## src/rtl/lcd_write_arbiter.sv

```systemverilog
// ============================================================================
// lcd_write_arbiter
//   Round-robin arbiter and write sequencer sharing one character-LCD driver
//   among four requesters, with line-change insertion and busy timeout.
// Revision: 1.0
// ============================================================================
`default_nettype none

module lcd_write_arbiter #(
  parameter int DATA_W      = 18,
  parameter int HOLD_CYCLES = 2,
  parameter int TIMEOUT     = 255
) (
  input  logic                  clk,
  input  logic                  rst,
  input  logic [3:0]            req,
  input  logic [4*DATA_W-1:0]   req_data,
  input  logic [3:0]            req_line,
  output logic [3:0]            ack,
  output logic                  err,
  output logic                  drv_write,
  output logic [DATA_W-1:0]     drv_data,
  output logic                  drv_line,
  output logic                  drv_set_line,
  input  logic                  drv_busy,
  output logic [1:0]            cur_owner,
  output logic                  active
);

  localparam int HOLD_W = $clog2(HOLD_CYCLES + 1);
  localparam int TMO_W  = $clog2(TIMEOUT + 1);
  localparam logic [HOLD_W-1:0] HOLD_LAST = HOLD_W'(HOLD_CYCLES - 1);
  localparam logic [TMO_W-1:0]  TMO_LAST  = TMO_W'(TIMEOUT - 1);

  typedef enum logic [2:0] {
    S_IDLE      = 3'd0,
    S_SETLINE   = 3'd1,
    S_STROBE    = 3'd2,
    S_WAIT_BUSY = 3'd3,
    S_WAIT_DONE = 3'd4,
    S_ACK       = 3'd5
  } state_t;

  state_t              state_q, state_d;
  logic [1:0]          owner_q, owner_d;
  logic [1:0]          last_grant_q, last_grant_d;
  logic                last_line_q, last_line_d;
  logic                last_line_valid_q, last_line_valid_d;
  logic [DATA_W-1:0]   data_q, data_d;
  logic                line_q, line_d;
  logic [HOLD_W-1:0]   hold_cnt_q, hold_cnt_d;
  logic [TMO_W-1:0]    tmo_cnt_q, tmo_cnt_d;
  logic [3:0]          ack_q, ack_d;
  logic                err_q, err_d;
  logic                drv_write_q, drv_write_d;
  logic                drv_set_line_q, drv_set_line_d;
  logic                active_q, active_d;

  logic [DATA_W-1:0]   req_word [4];
  logic                grant_found;
  logic [1:0]          grant_idx;
  logic [1:0]          cand;

  for (genvar gi = 0; gi < 4; gi++) begin : g_unpack
    assign req_word[gi] = req_data[gi*DATA_W +: DATA_W];
  end

  // Search starts one past the last served requester so every bit gets a turn.
  always_comb begin
    grant_found = 1'b0;
    grant_idx   = 2'd0;
    cand        = 2'd0;
    for (int i = 0; i < 4; i++) begin
      cand = last_grant_q + 2'(i + 1);
      if (!grant_found && req[cand]) begin
        grant_found = 1'b1;
        grant_idx   = cand;
      end
    end
  end

  always_comb begin
    state_d           = state_q;
    owner_d           = owner_q;
    last_grant_d      = last_grant_q;
    last_line_d       = last_line_q;
    last_line_valid_d = last_line_valid_q;
    data_d            = data_q;
    line_d            = line_q;
    hold_cnt_d        = hold_cnt_q;
    tmo_cnt_d         = tmo_cnt_q;
    err_d             = 1'b0;

    case (state_q)
      S_IDLE: begin
        if (grant_found) begin
          owner_d    = grant_idx;
          data_d     = req_word[grant_idx];
          line_d     = req_line[grant_idx];
          hold_cnt_d = '0;
          tmo_cnt_d  = '0;
          if (!last_line_valid_q || (req_line[grant_idx] != last_line_q))
            state_d = S_SETLINE;
          else
            state_d = S_STROBE;
        end
      end
      S_SETLINE: begin
        last_line_d       = line_q;
        last_line_valid_d = 1'b1;
        state_d           = S_STROBE;
      end
      S_STROBE: begin
        if (hold_cnt_q == HOLD_LAST)
          state_d = S_WAIT_BUSY;
        else
          hold_cnt_d = hold_cnt_q + HOLD_W'(1);
      end
      S_WAIT_BUSY: begin
        // Busy seen in the last allowed cycle still wins over the timeout.
        if (drv_busy) begin
          state_d = S_WAIT_DONE;
        end else if (tmo_cnt_q == TMO_LAST) begin
          state_d = S_ACK;
          err_d   = 1'b1;
        end else begin
          tmo_cnt_d = tmo_cnt_q + TMO_W'(1);
        end
      end
      S_WAIT_DONE: begin
        if (!drv_busy)
          state_d = S_ACK;
      end
      S_ACK: begin
        last_grant_d = owner_q;
        state_d      = S_IDLE;
      end
      default: state_d = S_IDLE;
    endcase

    ack_d          = (state_d == S_ACK) ? (4'b0001 << owner_d) : 4'b0000;
    drv_write_d    = (state_d == S_STROBE);
    drv_set_line_d = (state_d == S_SETLINE);
    active_d       = (state_d != S_IDLE);
  end

  always_ff @(posedge clk) begin
    if (rst) begin
      state_q           <= S_IDLE;
      owner_q           <= 2'd0;
      last_grant_q      <= 2'd3;
      last_line_q       <= 1'b0;
      last_line_valid_q <= 1'b0;
      data_q            <= '0;
      line_q            <= 1'b0;
      hold_cnt_q        <= '0;
      tmo_cnt_q         <= '0;
      ack_q             <= 4'b0000;
      err_q             <= 1'b0;
      drv_write_q       <= 1'b0;
      drv_set_line_q    <= 1'b0;
      active_q          <= 1'b0;
    end else begin
      state_q           <= state_d;
      owner_q           <= owner_d;
      last_grant_q      <= last_grant_d;
      last_line_q       <= last_line_d;
      last_line_valid_q <= last_line_valid_d;
      data_q            <= data_d;
      line_q            <= line_d;
      hold_cnt_q        <= hold_cnt_d;
      tmo_cnt_q         <= tmo_cnt_d;
      ack_q             <= ack_d;
      err_q             <= err_d;
      drv_write_q       <= drv_write_d;
      drv_set_line_q    <= drv_set_line_d;
      active_q          <= active_d;
    end
  end

  assign ack          = ack_q;
  assign err          = err_q;
  assign drv_write    = drv_write_q;
  assign drv_data     = data_q;
  assign drv_line     = line_q;
  assign drv_set_line = drv_set_line_q;
  assign cur_owner    = owner_q;
  assign active       = active_q;

endmodule

`default_nettype wire

```

## config.mk

```make
export PLATFORM = asap7
export DESIGN_NAME = lcd_write_arbiter
export DESIGN_NICKNAME = d
export VERILOG_FILES = /design/src/rtl/lcd_write_arbiter.sv
export SDC_FILE = /design/constraint.sdc
export NUM_CORES = 1
export LEC_CHECK = 0
export BUFFER_PORTS_ARGS = -buffer_cell BUFx2_ASAP7_75t_R
export CORE_ASPECT_RATIO = 1.25
export CORE_MARGIN = 0.75
export CORE_UTILIZATION = 52
export CORNER = BC
export DETAILED_ROUTE_END_ITERATION = 8
export GPL_ROUTABILITY_DRIVEN = 0
export PLACE_DENSITY = 0.83
export SYNTH_ARGS = -nofsm -noshare
export SYNTH_HDL_FRONTEND = slang
export SYNTH_SLANG_ARGS = --single-unit
```

## constraint.sdc

```tcl
# times in ps, capacitances in fF
create_clock -name clk -period 270 [get_ports clk]
set_input_delay 27 -clock clk [delete_from_list [all_inputs] [get_ports clk]]
set_output_delay 27 -clock clk [all_outputs]
set_load 2 [all_outputs]
```

---- Word-level counts from Yosys, hierarchy flattened ----
Index checks and enable logic that the tools add are counted.
W data, S select, Z words.
word-level totals
  register bits after elaboration ......... 46
  bits of input ports ..................... 83
  output and inout port bits .............. 29
  word-level logic and storage cells ...... 99
operators by class
  $add $sub $neg .......................... 5
  magnitude comparators ................... 6
  equality and inequality tests ........... 15
  shift operators ......................... 1
  muxes and demuxes ....................... 38
  bitwise logic cells ..................... 3
  reduce and logical (&&, ||, !) cells .... 17
operator list
  kind                   number
  $bmux W18 S2           1
  $mux W18               2
  $mux W8                3
  $mux W2                9
  $pmux W8 S2            1
  $lt A2 B3 Y1 const B   5
  $mux W3                5
  $pmux W3 S5            1
  $bmux W1 S2            5
  $mux W1                10
  $eq A3 B2 Y1 const B   3
  $eq A3 B3 Y1 const B   3
  $add A8 B1 Y8 const B  1
  $eq A8 B8 Y1 const B   1
  $ne A2 B2 Y1 const B   4
  $eq A3 B1 Y1 const B   2
  $add A2 B1 Y2 const B  2
  $add A2 B2 Y2 const B  2
  $logic_not A1 Y1       4
  $pmux W2 S2            1
  $reduce_and A4 Y1      1
  $reduce_bool A2 Y1     2
  $shl A1 B2 Y4 const A  1
  $ge A3 B3 Y1 const B   1
  12 further kinds       15

---- Logic depth before layout (Yosys ltp) ----
Gate-level depths: netlist of the first run.
  depth in word-level cells ............... 23
  depth in mapped cells ................... 10
  depth with buffers taken out ............ 7

---- Worst setup path after synthesis of the first run ----
No wires, ideal clock.
  kind .................................... register to register
  start point ............................. register state_q[2]
  end point ............................... register tmo_cnt_q[6]
  setup time .............................. 15.3 ps
  arrival time ............................ 217.3 ps
  data required time ...................... 254.7 ps
  setup slack ............................. 37.4 ps
  stages on the path, launching flop included .. 8
  buffers on the path ..................... 0
  period minus slack after synthesis ...... 232.6 ps
  path through ............................ DFFHQNx1 -> INVx1 -> OR3x1 -> OR3x1 -> AO21x1 -> OR5x1 -> NAND2x1 -> AND3x1
between the ends
  longest elaborated chain between the ends .. 3
  elaborated cells on any way between the ends .. 8
  those cells by class .................... eq/ne: 4; mux: 1; reduce/logical: 3
ends and longest elaborated chain
  what                                                                 line  RTL
  from (decl)                                                          44    state_t state_q, state_d;
  from (signal assigned)                                               164   state_q <= state_d;
  $eq A3 B2 Y1 / $logic_not A3 Y1 (equally long branches)              94    case (state_q)
  $ne A2 B2 Y1 (no line) / $reduce_bool A2 Y1 (equally long branches)  n/a
  $reduce_and A4 Y1 (no line)                                          n/a
  to (signal assigned)                                                 172   tmo_cnt_q <= tmo_cnt_d;
  to (decl)                                                            52    logic [TMO_W-1:0] tmo_cnt_q, tmo_cnt_d;
Several ways; a longest one is shown, not always the timed one.
A chain may end at the register's enable or synchronous reset.

---- Worst setup path in the final report of the first run ----
  start point ............................. register last_grant_q[1]
  end point ............................... register data_q[15], in the netlist drv_data[15]
between the ends
  longest elaborated chain between the ends .. 17
  elaborated cells on any way between the ends .. 30
  those cells by class .................... add/sub: 3; mux: 19; bitwise: 1; reduce/logical: 7
ends and longest elaborated chain
  what                                         line  RTL
  from (decl)                                  46    logic [1:0] last_grant_q, last_grant_d;
  from (signal assigned)                       166   last_grant_q <= last_grant_d;
  $add A2 B1 Y2                                74    cand = last_grant_q + 2'(i + 1);
  $bmux W1 S2                                  75    if (!grant_found && req[cand]) begin
  $mux W1 (not written as such)                75
  $mux W1                                      75
  $logic_not A1 Y1                             75
  $logic_and A1 B1 Y1                          75
  $mux W1                                      75
  $logic_not A1 Y1                             75
  $logic_and A1 B1 Y1                          75
  $mux W1                                      75
  $logic_not A1 Y1                             75
  $logic_and A1 B1 Y1                          75
  $mux W2                                      75
  $not A2 Y3 (not written as such)             98    data_d = req_word[grant_idx];
  $bmux W18 S2                                 98
  $mux W18 (not written as such) (2 in a row)  98
  to (signal assigned)                         169   data_q <= data_d;
  to (decl)                                    49    logic [DATA_W-1:0] data_q, data_d;
Several ways; a longest one is shown, not always the timed one. The select of a mux whose other input is x is not followed.

==> results.tsv, run 1 <==
stage	metric	value	unit
critical_path	reg2reg path depth	6	
sta	Final TNS setup	0	ps
pwr	PwrDens	24200	mW/mm2
cells_and_area	commonest non-fill, non-tap cell in the layout	BUFx2	
yosys	syn_nets	442	
min_path	Hold Crit Class	in -> reg	
critical_path	WP data required	303	ps
clock_network	TritonCTS Buffers	5	
yosys	Synth area leader	DFFHQNx1	
critical_path	origin of the worst setup path	last_grant_q[1]	
die	FP Rows	36	
detailed_routing	DRC	0	
clock_network	clk root buf	BUFx2	
flow_run	max cap viols	0	
cells_and_area	fin util	0.674	
sta	Slew Viols, Final	0	
sta	Setup-failing EPs final	0	
detailed_routing	via count	3494	
sta	RSZ-0062 raised after global routing	false	
cells_and_area	Area Overhead vs Synth	26.6	%
critical_path	FF-to-FF End	drv_data[15]	
sta	Worst Skew	4.67	ps
sta	Fin Hold WS	7.87	ps
yosys	Yosys reg bits	46	
sta	Max-slew headroom	0.672	
pwr	overall power	1.26	mW
detailed_routing	drt total wl	865	um
cells_and_area	ANT cells	0	
grt	largest net degree at the start of global routing	49	
clock_network	later-pin clock latency in the skew report	43	ps
sta	Final Cycle Share	0.922	
detailed_routing	antenna viol nets, final	0	
sta	Fin. Hold Viols	0	
critical_path	Crit Path Class	reg -> reg	
yosys	share of the synthesized area in the top cell type	0.326	
yosys	top cells by area, synth	DFFHQNx1 (33%), OA211x2 (9.6%), AO21x1 (8.7%)	
clock_network	Reg clk slew, reported paths	35	ps
cells_and_area	Fillers	450	
critical_path	Max FO, Critical Path	48	
grt	GR Overflow Total	0	
cells_and_area	most frequent cells in the layout	BUFx2 (118), INVx1 (66), DFFHQNx1 (46)	
placed_design	port buffer count	111	
detailed_routing	M3 Routed Length	441	um
detailed_routing	post-DR wirelength/cell	1.60	um
die	I/O pins	112	
detailed_routing	vias per std cell	6.46	
yosys	Ys Warns	1	
clock_network	htree depth	2	
pwr	P_leak	30.9	nW
clock_network	Post CTS Setup Buffer Count	0	
yosys	sequential share of the synthesized area	0.326	
outcome	status	finished clean	
die	Die ar.	108	um2
critical_path	reg2reg start	last_grant_q[1]	
critical_path	crit path to	drv_data[15]	
clock_network	clk sinks	46	
clock_network	TritonCTS clock tree	done	
critical_path	Worst Setup End Kind	register	
cells_and_area	Finished Layout Cells	541	
detailed_routing	wire length on M4	79	um
sta	Worst-Margin Slew	105	ps
detailed_routing	1st-iter DRT viols	55	
pwr	Peak supply drop	6.32	mV
clock_network	CTS resizes	0	
critical_path	Worst R2R Setup Slack	21	ps
yosys	distinct cell type count after synthesis	33	
grt	vias in the first global route	3520	
die	die span in x	9.45	um
sta	Final Critical Period	249	ps
sta	Peak Freq	4020	MHz
grt	Global Route Usage Sum	0.100	
detailed_routing	M2 Wirelength	293	um
die	Initial Utilization	0.533	
critical_path	crit path launch type	register	
clock_network	Post-CTS Hold Buffers	1	
die	DIE HEIGHT	11.4	um
placed_design	DP Wirelength	704	um
die	core area	77.2	um2
cells_and_area	layout cell share with drive strength beyond 1	0.412	
clock_network	Longest Clk Path Bufs	2	
yosys	cells after synthesis	359	
detailed_routing	Initial DRT Pass Iterations	4	
critical_path	CP arrival	282	ps
placed_design	DP Cell Count	531	
yosys	mean area per synthesized cell	0.115	um2
grt	first-pass GRT wire length	1440	um
cells_and_area	NumNets Final	551	
yosys	synthesized cell area	41.1	um2
[flip-flops by register name, summed over array words and instances (netlist names), 2 cells and up]
name and flops:
ack 4, last_grant_q 2, cur_owner 2, state_q 3, tmo_cnt_q 8, hold_cnt_q 2
drv_data 18
[layer usage]
metal | share of wire | track usage | up-vias
M1 | - | - | 1452
M2 | 0.34 | 0.193 | 1757
M3 | 0.51 | 0.220 | 220
M4 | 0.091 | 0.0318 | 65
M5 | 0.058 | 0.0382 | 0
M6 | 0 | 0 | 0
M7 | 0 | 0 | -
[synth_stat cells]
cell	instances
AND5x1	1
NOR2x1	4
BUFx5	1
NAND3x1	1
AO21x1	41
OR2x2	3
AND2x2	10
AO211x2	2
NOR3x1	1
AO31x2	1
AND3x1	31
OAI21x1	13
AOI21x1	5
OA21x2	8
OR5x1	2
OR3x1	6
XNOR2x2	1
INVx1	66
XOR2x2	2
AND4x1	3
OAI22x1	1
DFFHQNx1	46
AO32x1	9
OR4x1	3
AND4x2	1
AO22x1	1
OA211x2	34
AOI211x1	3
BUFx3	2
AOI221x1	1
BUFx2	18
NAND2x1	37
AOI22x1	1
[worst min path at each step]
stage | from | to | depth (start not counted)
after floorplan | drv_busy | err | 2
after global placement | last_line_valid_q | last_line_valid_q | 1
after detailed placement | last_line_valid_q | last_line_valid_q | 1
after CTS | rst | last_line_valid_q | 2
after global routing | req_data[23] | drv_data[5] | 3
final | drv_busy | err | 4
[report_power, final]
| group | switching (mW) | internal (mW) |
|---|---|---|
| Combinational | 0.315 | 0.298 |
| Clock | 0.0913 | 0.126 |
| Sequential | 0.0388 | 0.389 |
| Total | 0.445 | 0.813 |
[through the flow]
stage          area, um2  worst slack (ps)
2_1_floorplan       41.1              37.4
3_3_place_gp        50.6              34.1
3_5_place_dp        50.6              29.1
4_1_cts             52.0              26.6
5_1_grt             52.0              13.3
6_report            52.0              21.0
[cell type report]
cell class,instances,area (um2),area share
Multi-Input combinational cell,226,23.2,0.446
Sequential cell,46,13.4,0.258
Timing Repair Buffer,123,9.11,0.175
Inverter,66,2.89,0.0555
Tap cell,72,2.10,0.0403
Clock buffer,7,1.24,0.0238
Clock inverter,1,0.0729,0.00140
[critical path, stage by stage, from the launching register on]
cell      delay [ps]
DFFHQNx1          55
AOI21x1           20
AOI211x1          31
BUFx3             47
OA211x2           42
OAI21x1            9
OA211x2           20
[cell families (layout without fill, tap and decap cells)]
kind of cell,count (synthesis),in the layout,synth area share
flops,46,46,0.326
buf+inv,87,197,0.109
simple gates,103,103,0.228
compound gates,120,120,0.325
xor+xnor,3,3,0.0117
Power figures use the tool's default switching activity.
==> run 2, diff against run 1 <==
--- a/config.mk
+++ b/config.mk
@@ -5,10 +5,11 @@
 export SDC_FILE = /design/constraint.sdc
 export NUM_CORES = 1
 export LEC_CHECK = 0
+export ABC_AREA = 1
 export BUFFER_PORTS_ARGS = -buffer_cell BUFx2_ASAP7_75t_R
 export CORE_ASPECT_RATIO = 1.25
 export CORE_MARGIN = 0.75
-export CORE_UTILIZATION = 52
+export CORE_UTILIZATION = 53
 export CORNER = BC
 export DETAILED_ROUTE_END_ITERATION = 8
 export GPL_ROUTABILITY_DRIVEN = 0
==> run 2 against run 1 <==
  * The run now ends with setup timing unresolved
  * Sequential share of layout area fell by 3.9 points
  * Clock power shrank 32%
  * Die area rose by 7.5%
  * Setup slack worse by 33 ps
  * Register-to-register slack got worse by 33 ps
  * Clock skew fell by 0.70 ps
  * Core utilization up 4.7 points
  * Routed wire length increased by 16%
  * Global-route usage grew 1.1 points
  * Final area up 18%
  * Critical path type unchanged
  * Critical endpoint is now active
==> results.tsv, run 2 <==
stage	metric	value	unit	change
outcome	status	finished, violations left		was finished clean
outcome	violated checks	setup timing		
detailed_routing	antenna viol nets, final	0		unchanged
yosys	compound-cell area share of the yosys netlist	0.336		was 0.325
sta	Peak Freq	3550	MHz	was 4020 MHz
grt	vias in the first global route	4013		was 3,520
cells_and_area	NumNets Final	637		was 551
clock_network	TritonCTS clock tree	done		unchanged
clock_network	Longest Clk Path Bufs	2		unchanged
pwr	P_leak	40.8	nW	was 30.9 nW
yosys	largest family of logic cells by synthesized area	compound AO/OA/AOI/OAI gates		unchanged
sta	Final Cycle Share	1.04		was 0.922
cells_and_area	fin util	0.722		was 0.674
sta	Max-slew headroom	0.818		was 0.672
detailed_routing	vias per std cell	6.26		was 6.46
yosys	Ys Warns	1		unchanged
die	die span in x	9.80	um	was 9.45 um
critical_path	reg2reg path depth	17		was 6
cells_and_area	Area Overhead vs Synth	34.2	%	was 26.6%
yosys	share of the synthesized area in the top cell type	0.294		was 0.326
min_path	hold path start	drv_busy		unchanged
die	Die ar.	116	um2	was 108 um2
grt	Global Route Usage Sum	0.111		was 0.100
sta	Fin. Hold Viols	0		unchanged
sta	Fin Hold WS	3.16	ps	was 7.87 ps
yosys	Synth Flop Type	DFFHQNx1		unchanged
yosys	distinct cell type count after synthesis	29		was 33
detailed_routing	1st-iter DRT viols	73		was 55
clock_network	later-pin clock latency in the skew report	42	ps	was 43 ps
yosys	top cells by area, synth	DFFHQNx1 (29%), OA21x2 (13%), NAND2x1 (6.7%)		was DFFHQNx1 (33%), OA211x2 (9.6%), AO21x1 (8.7%)
cells_and_area	commonest non-fill, non-tap cell in the layout	BUFx2		unchanged
detailed_routing	Initial DRT Pass Iterations	4		unchanged
yosys	cells after synthesis	401		was 359
critical_path	FF-to-FF End	active		was drv_data[15]
sta	Final WS setup	-11.9	ps	was 21.0 ps
sta	Setup-failing EPs final	26		was 0
pwr	Peak supply drop	5.59	mV	was 6.32 mV
cells_and_area	most frequent cells in the layout	BUFx2 (118), INVx1 (65), OA21x2 (57)		was BUFx2 (118), INVx1 (66), DFFHQNx1 (46)
detailed_routing	post-DR wirelength/cell	1.58	um	was 1.60 um
yosys	Synth area leader	DFFHQNx1		unchanged
clock_network	Reg clk slew, reported paths	31	ps	was 35 ps
placed_design	DP Wirelength	831	um	was 704 um
critical_path	CP arrival	315	ps	was 282 ps
cells_and_area	fin area	61.2	um2	was 52.0 um2
die	I/O pins	112		unchanged
clock_network	TritonCTS Buffers	5		unchanged
critical_path	Worst Setup End Kind	register		unchanged
critical_path	WP data required	303	ps	about the same
clock_network	htree depth	2		unchanged
critical_path	critical path's slowest cell	DFFHQNx1		unchanged
critical_path	CP Buf/Inv Count	3		was 1
grt	first-pass GRT wire length	1680	um	was 1440 um
die	FP Rows	38		was 36
yosys	area share of fa/ha/maj cells after synthesis	0		unchanged
yosys	post-synthesis xor/xnor area fraction	0.00352		was 0.0117
yosys	post-synthesis simple-gate area fraction	0.257		was 0.228
critical_path	CP top delay family	simple AND/OR/NAND/NOR gates		was compound AO/OA/AOI/OAI gates
min_path	WHS Endpoint	err		unchanged
sta	RSZ-0062 raised after global routing	true		was false
pwr	PwrDens	21500	mW/mm2	was 24,200 mW/mm2
detailed_routing	DRC	0		unchanged
cells_and_area	max reg flops	18		unchanged
yosys	mean area per synthesized cell	0.114	um2	was 0.115 um2
placed_design	Place WS	-15.3	ps	was 29.1 ps
critical_path	crit path cell chain	BUFx6f -> BUFx3 -> NAND2x2 -> OAI21x1 -> NOR2x1 -> AOI21x1 -> NOR2x1 -> OAI21x1 -> BUFx6f -> NAND2x2 -> AOI21x1 -> OAI21x1 -> AOI21x1 -> NAND2x1 -> NAND2x1 -> NAND2x2 -> NAND2x2		was AOI21x1 -> AOI211x1 -> BUFx3 -> OA211x2 -> OAI21x1 -> OA211x2
critical_path	crit path launch type	register		unchanged
critical_path	Worst R2R Setup Slack	-12	ps	was 21 ps
yosys	fraction of registers with async set/reset	0		unchanged
sta	Final Critical Period	282	ps	was 249 ps
yosys	Post-synth top cells	INVx1 (68), OA21x2 (57), DFFHQNx1 (46)		was INVx1 (66), DFFHQNx1 (46), AO21x1 (41)
yosys	Yosys reg bits	46		unchanged
yosys	syn_nets	484		was 442
sta	Worst-Margin Slew	58.2	ps	was 105 ps
cells_and_area	ANT cells	0		unchanged
die	core area	84.8	um2	was 77.2 um2
die	DIE HEIGHT	11.9	um	was 11.4 um
grt	largest net degree at the start of global routing	27		was 49
min_path	Hold Crit Class	in -> reg		unchanged
grt	GR Overflow Total	0		unchanged
critical_path	reg2reg start	last_grant_q[0]		was last_grant_q[1]
clock_network	clk sinks	46		unchanged
sta	Slew Viols, Final	0		unchanged
yosys	sequential share of the synthesized area	0.294		was 0.326
placed_design	dpl cell area	58.9	um2	was 50.6 um2
yosys	most common cell in the netlist	INVx1		unchanged
sta	Worst Skew	3.97	ps	was 4.67 ps
die	Initial Utilization	0.538		was 0.533
clock_network	clk root buf	BUFx2		unchanged
critical_path	critical path's largest stage delay	48	ps	was 55 ps
min_path	worst hold path depth	3		was 4
flow_run	max cap viols	0		unchanged
detailed_routing	via count	3949		was 3,494
yosys	synthesized cell area	45.6	um2	was 41.1 um2
cells_and_area	layout cell share with drive strength beyond 1	0.532		was 0.412
critical_path	Crit Path Class	reg -> reg		unchanged
cells_and_area	Fillers	441		was 450
critical_path	Max FO, Critical Path	8		was 48
critical_path	CP most frequent cell	NAND2x2		was OA211x2
placed_design	port buffer count	111		unchanged
detailed_routing	drt total wl	1000	um	was 865 um
[run 2: worst max path at each step]
stage	startpoint	endpoint	depth (start not counted)	slack [ps]
final	last_grant_q[0]	active	17	-12
after global routing	last_grant_q[0]	active	17	-22
after CTS	last_grant_q[0]	drv_write	16	-10
after detailed placement	last_grant_q[0]	drv_data[15]	14	-15
after global placement	last_grant_q[0]	active	16	-14
after floorplan	last_grant_q[0]	drv_write	16	-8
[run 2: metal layers]
metal,up-vias,share of wire,track usage,wire length [um]
M1,1628,-,-,-
M2,1983,0.33,0.216,328
M3,255,0.52,0.250,523
M4,83,0.089,0.0274,89
M5,0,0.059,0.0421,59
M6,0,0,0,0
M7,-,0,0,0
[run 2: area by class of cell]
class                           instances  area, um2  share of cell area
Multi-Input combinational cell        264       28.0               0.457
Tap cell                               76       2.22              0.0362
Inverter                               72       3.37              0.0550
Timing Repair Buffer                  165       13.4               0.219
Clock buffer                            8      0.787              0.0129
Sequential cell                        46       13.4               0.219
[run 2: timing repair]
item | CTS | global route
hold buffers | 1 | 0
pin swaps | 16 | 17
setup buffers | 4 | 2
gates resized for setup | 14 | 7
endpoints found under the hold margin | 1 | 0
endpoints found under the setup margin | 27 | 35
cloned | 0 | 0
[run 2: cells by family after synthesis]
| group | count (synthesis) |
|---|---|
| DFF | 46 |
| xor gates and xnor gates | 1 |
| AOI/OAI and AO/OA | 144 |
| buffers and inverters | 91 |
| and+or+nand+nor | 119 |
[run 2: where the power goes]
group	internal (mW)	leakage, nW	switching [mW]
registers	0.391	7.40	0.0301
logic	0.366	32.8	0.382
clock network	0.0639	0.576	0.0849
total	0.821	40.8	0.497
[run 2: worst min-delay path, delay by kind of cell]
kind | cells | cell delay, ps
buffers and inverters | 2 | 18
and+or+nand+nor | 1 | 13
[run 2: through the flow]
| step | setup TNS, ps | power, mW | instances |
|---|---|---|---|
| 2_1_floorplan | -51.5 | 0.968 | 401 |
| 3_3_place_gp | -259 | 1.16 | 616 |
| 3_5_place_dp | -338 | 1.17 | 616 |
| 4_1_cts | -155 | 1.31 | 629 |
| 5_1_grt | -446 | 1.36 | 631 |
| 6_report | -145 | 1.32 | 631 |
==> run 3, diff against run 2 <==
--- a/config.mk
+++ b/config.mk
@@ -9,11 +9,11 @@
 export BUFFER_PORTS_ARGS = -buffer_cell BUFx2_ASAP7_75t_R
 export CORE_ASPECT_RATIO = 1.25
 export CORE_MARGIN = 0.75
-export CORE_UTILIZATION = 53
+export CORE_UTILIZATION = 48
 export CORNER = BC
 export DETAILED_ROUTE_END_ITERATION = 8
 export GPL_ROUTABILITY_DRIVEN = 0
-export PLACE_DENSITY = 0.83
+export PLACE_DENSITY = 0.79
 export SYNTH_ARGS = -nofsm -noshare
 export SYNTH_HDL_FRONTEND = slang
 export SYNTH_SLANG_ARGS = --single-unit
==> constraint.sdc (replaced) <==
# times in ps, capacitances in fF
create_clock -name clk -period 250 [get_ports clk]
set_input_delay 25 -clock clk [delete_from_list [all_inputs] [get_ports clk]]
set_output_delay 25 -clock clk [all_outputs]
set_load 2 [all_outputs]
==> run 3 against run 2 <==
  * The run still ends with setup timing unresolved
  * Clock power is 4% lower
  * Cell count is 1.3% higher
  * Routed wire length is 3.1% higher
  * Critical path type unchanged
  * Die area is 8.9% higher
  * Register-to-register slack worse by 13 ps
  * Power is 8.7% higher
  * Via count hardly changed
  * First-iteration DRC count is 25% lower
  * Critical path depth stayed put
==> results.tsv, run 3 (synthesis results as in run 2) <==
stage	metric	value	unit	change
critical_path	critical path's largest stage delay	45	ps	was 48 ps
detailed_routing	1st-iter DRT viols	55		was 73
critical_path	CP Buf/Inv Count	4		was 3
sta	Worst Skew	2.34	ps	was 3.97 ps
sta	Final Cycle Share	1.10		was 1.04
grt	GR Overflow Total	0		unchanged
outcome	violated checks	setup timing		unchanged
pwr	P_leak	41.2	nW	was 40.8 nW
sta	RSZ-0062 raised after global routing	true		unchanged
critical_path	critical path's slowest cell	DFFHQNx1		unchanged
critical_path	crit path launch type	register		unchanged
die	I/O pins	112		unchanged
critical_path	FF-to-FF End	active		unchanged
critical_path	WP data required	285	ps	was 303 ps
die	FP Rows	40		was 38
sta	Final WS setup	-24.9	ps	was -11.9 ps
detailed_routing	drt total wl	1030	um	was 1000 um
pwr	overall power	1.43	mW	was 1.32 mW
die	Die ar.	127	um2	was 116 um2
critical_path	origin of the worst setup path	last_grant_q[0]		unchanged
clock_network	clk sinks	46		unchanged
clock_network	Reg clk slew, reported paths	18	ps	was 31 ps
critical_path	crit path cell chain	BUFx6f -> BUFx12f -> OAI21x1 -> BUFx3 -> NAND2x1 -> NAND2x1 -> OAI21x1 -> NAND2x1 -> BUFx3 -> NAND3x1 -> AOI21x1 -> OAI21x1 -> AOI21x1 -> NAND2x1 -> NAND2x1 -> NAND2x2 -> NAND2x2		was BUFx6f -> BUFx3 -> NAND2x2 -> OAI21x1 -> NOR2x1 -> AOI21x1 -> NOR2x1 -> OAI21x1 -> BUFx6f -> NAND2x2 -> AOI21x1 -> OAI21x1 -> AOI21x1 -> NAND2x1 -> NAND2x1 -> NAND2x2 -> NAND2x2
die	DIE HEIGHT	12.4	um	was 11.9 um
critical_path	reg2reg start	last_grant_q[0]		unchanged
cells_and_area	NumNets Final	643		was 637
critical_path	CP most frequent cell	NAND2x1		was NAND2x2
cells_and_area	Area Overhead vs Synth	35.3	%	was 34.2%
pwr	PwrDens	23200	mW/mm2	was 21,500 mW/mm2
critical_path	Max FO, Critical Path	5		was 8
sta	Fin. Hold Viols	0		unchanged
outcome	status	finished, violations left		unchanged
cells_and_area	ANT cells	0		unchanged
flow_run	max cap viols	0		unchanged
critical_path	CP top delay family	simple AND/OR/NAND/NOR gates		unchanged
critical_path	reg2reg path depth	17		unchanged
detailed_routing	antenna viol nets, final	0		unchanged
clock_network	TritonCTS Buffers	5		unchanged
critical_path	WP depth	17		unchanged
clock_network	TritonCTS clock tree	done		unchanged
cells_and_area	most frequent cells in the layout	BUFx2 (113), INVx1 (66), OA21x2 (57)		was BUFx2 (118), INVx1 (65), OA21x2 (57)
cells_and_area	layout cell share with drive strength beyond 1	0.524		was 0.532
clock_network	Longest Clk Path Bufs	2		unchanged
die	die span in x	10.2	um	was 9.80 um
critical_path	CP arrival	310	ps	was 315 ps
grt	vias in the first global route	3980		was 4,013
critical_path	Crit Path Class	reg -> reg		unchanged
sta	Worst-Margin Slew	43.7	ps	was 58.2 ps
sta	Setup-failing EPs final	31		was 26
cells_and_area	max reg flops	18		unchanged
sta	Final Critical Period	275	ps	was 282 ps
sta	Peak Freq	3640	MHz	was 3550 MHz
pwr	Peak supply drop	7.07	mV	was 5.59 mV
critical_path	Worst R2R Setup Slack	-25	ps	was -12 ps
grt	first-pass GRT wire length	1670	um	was 1680 um
grt	largest net degree at the start of global routing	22		was 27
sta	Slew Viols, Final	0		unchanged
sta	Fin Hold WS	0.728	ps	was 3.16 ps
clock_network	later-pin clock latency in the skew report	43	ps	was 42 ps
detailed_routing	via count	3946		was 3,949
detailed_routing	post-DR wirelength/cell	1.61	um	was 1.58 um
clock_network	clk root buf	BUFx4		was BUFx2
detailed_routing	DRC	0		unchanged
min_path	worst hold path depth	3		unchanged
sta	Max-slew headroom	0.863		was 0.818
cells_and_area	commonest non-fill, non-tap cell in the layout	BUFx2		unchanged
critical_path	Worst Setup End Kind	register		unchanged
die	core area	93.9	um2	was 84.8 um2
detailed_routing	vias per std cell	6.18		was 6.26
clock_network	htree depth	2		unchanged
grt	Global Route Usage Sum	0.102		was 0.111
critical_path	crit path to	active		unchanged
placed_design	DP Wirelength	857	um	was 831 um
min_path	Hold Crit Class	in -> reg		unchanged
detailed_routing	Initial DRT Pass Iterations	5		was 4
placed_design	port buffer count	111		unchanged
die	Initial Utilization	0.486		was 0.538
-- run 3: cell count changes in the layout (fill, tap and decap cells not counted), moves of 2 or more --
cell	previous run	this run
BUFx6f	10	13
BUFx2	118	113
NAND2x2	14	6
NAND2x1	24	32
NOR2x2	3	5
BUFx4	0	5
NOR2x1	23	21
-- run 3: cell type report --
type | count | area [um2]
Fill cell | 507 | 32.2
Multi-Input combinational cell | 264 | 27.6
Timing Repair Buffer | 170 | 14.2
Sequential cell | 46 | 13.4
Inverter | 72 | 3.41
Tap cell | 80 | 2.33
Clock buffer | 6 | 0.627
Timing Repair inverter | 1 | 0.102
-- run 3: worst min-delay path by stage --
stage                    to  slack [ps]     start
3_3_place_gp   cur_owner[0]          39       rst
5_1_grt                 err           1  drv_busy
4_1_cts                 err         0.5  drv_busy
6_report                err         0.7  drv_busy
2_1_floorplan  cur_owner[0]          21       rst
3_5_place_dp   cur_owner[0]          39       rst
-- run 3: power breakdown --
group,internal [mW],switching (mW)
logic,0.414,0.421
clock network,0.0580,0.0854
registers,0.423,0.0320
-- run 3: repair_timing --
action                                  in CTS  in global routing
endpoints found under the setup margin      31                 36
hold buffers                                 1                  0
cloned                                       0                  3
setup buffers                                3                  4
endpoints found under the hold margin        1                  0
gates resized for setup                      3                 13
pin swaps                                    5                  7
-- run 3: routing by layer --
metal / part of all wire / routed length (um) / track usage / vias to the layer above
M3: 0.51 / 529 / 0.225 / 229
M6: 0 / 0 / 0 / 0
M7: 0 / 0 / 0 / -
M5: 0.056 / 58 / 0.0395 / 0
M1: - / - / - / 1638
M2: 0.32 / 334 / 0.196 / 2003
M4: 0.10 / 108 / 0.0340 / 76
-- run 3: through the flow --
step | setup TNS, ps | area [um2] | cells | setup slack [ps] | util
after global placement | -781 | 59.5 | 622 | -30.2 | 0.634
after global routing | -910 | 61.7 | 639 | -36.6 | 0.657
after floorplan | -459 | 46.2 | 401 | -27.8 | -
final | -576 | 61.7 | 639 | -24.9 | 0.657
after detailed placement | -841 | 59.5 | 622 | -33.0 | 0.634
after CTS | -557 | 60.6 | 632 | -27.2 | 0.645
-- run 3: worst register-to-register path: stages (launching register included) --
cell	delay, ps
DFFHQNx1	45
BUFx6f	22
BUFx12f	16
OAI21x1	18
BUFx3	18
NAND2x1	6
NAND2x1	10
OAI21x1	9
NAND2x1	18
BUFx3	19
NAND3x1	8
AOI21x1	11
OAI21x1	8
AOI21x1	15
NAND2x1	10
NAND2x1	13
NAND2x2	13
NAND2x2	10
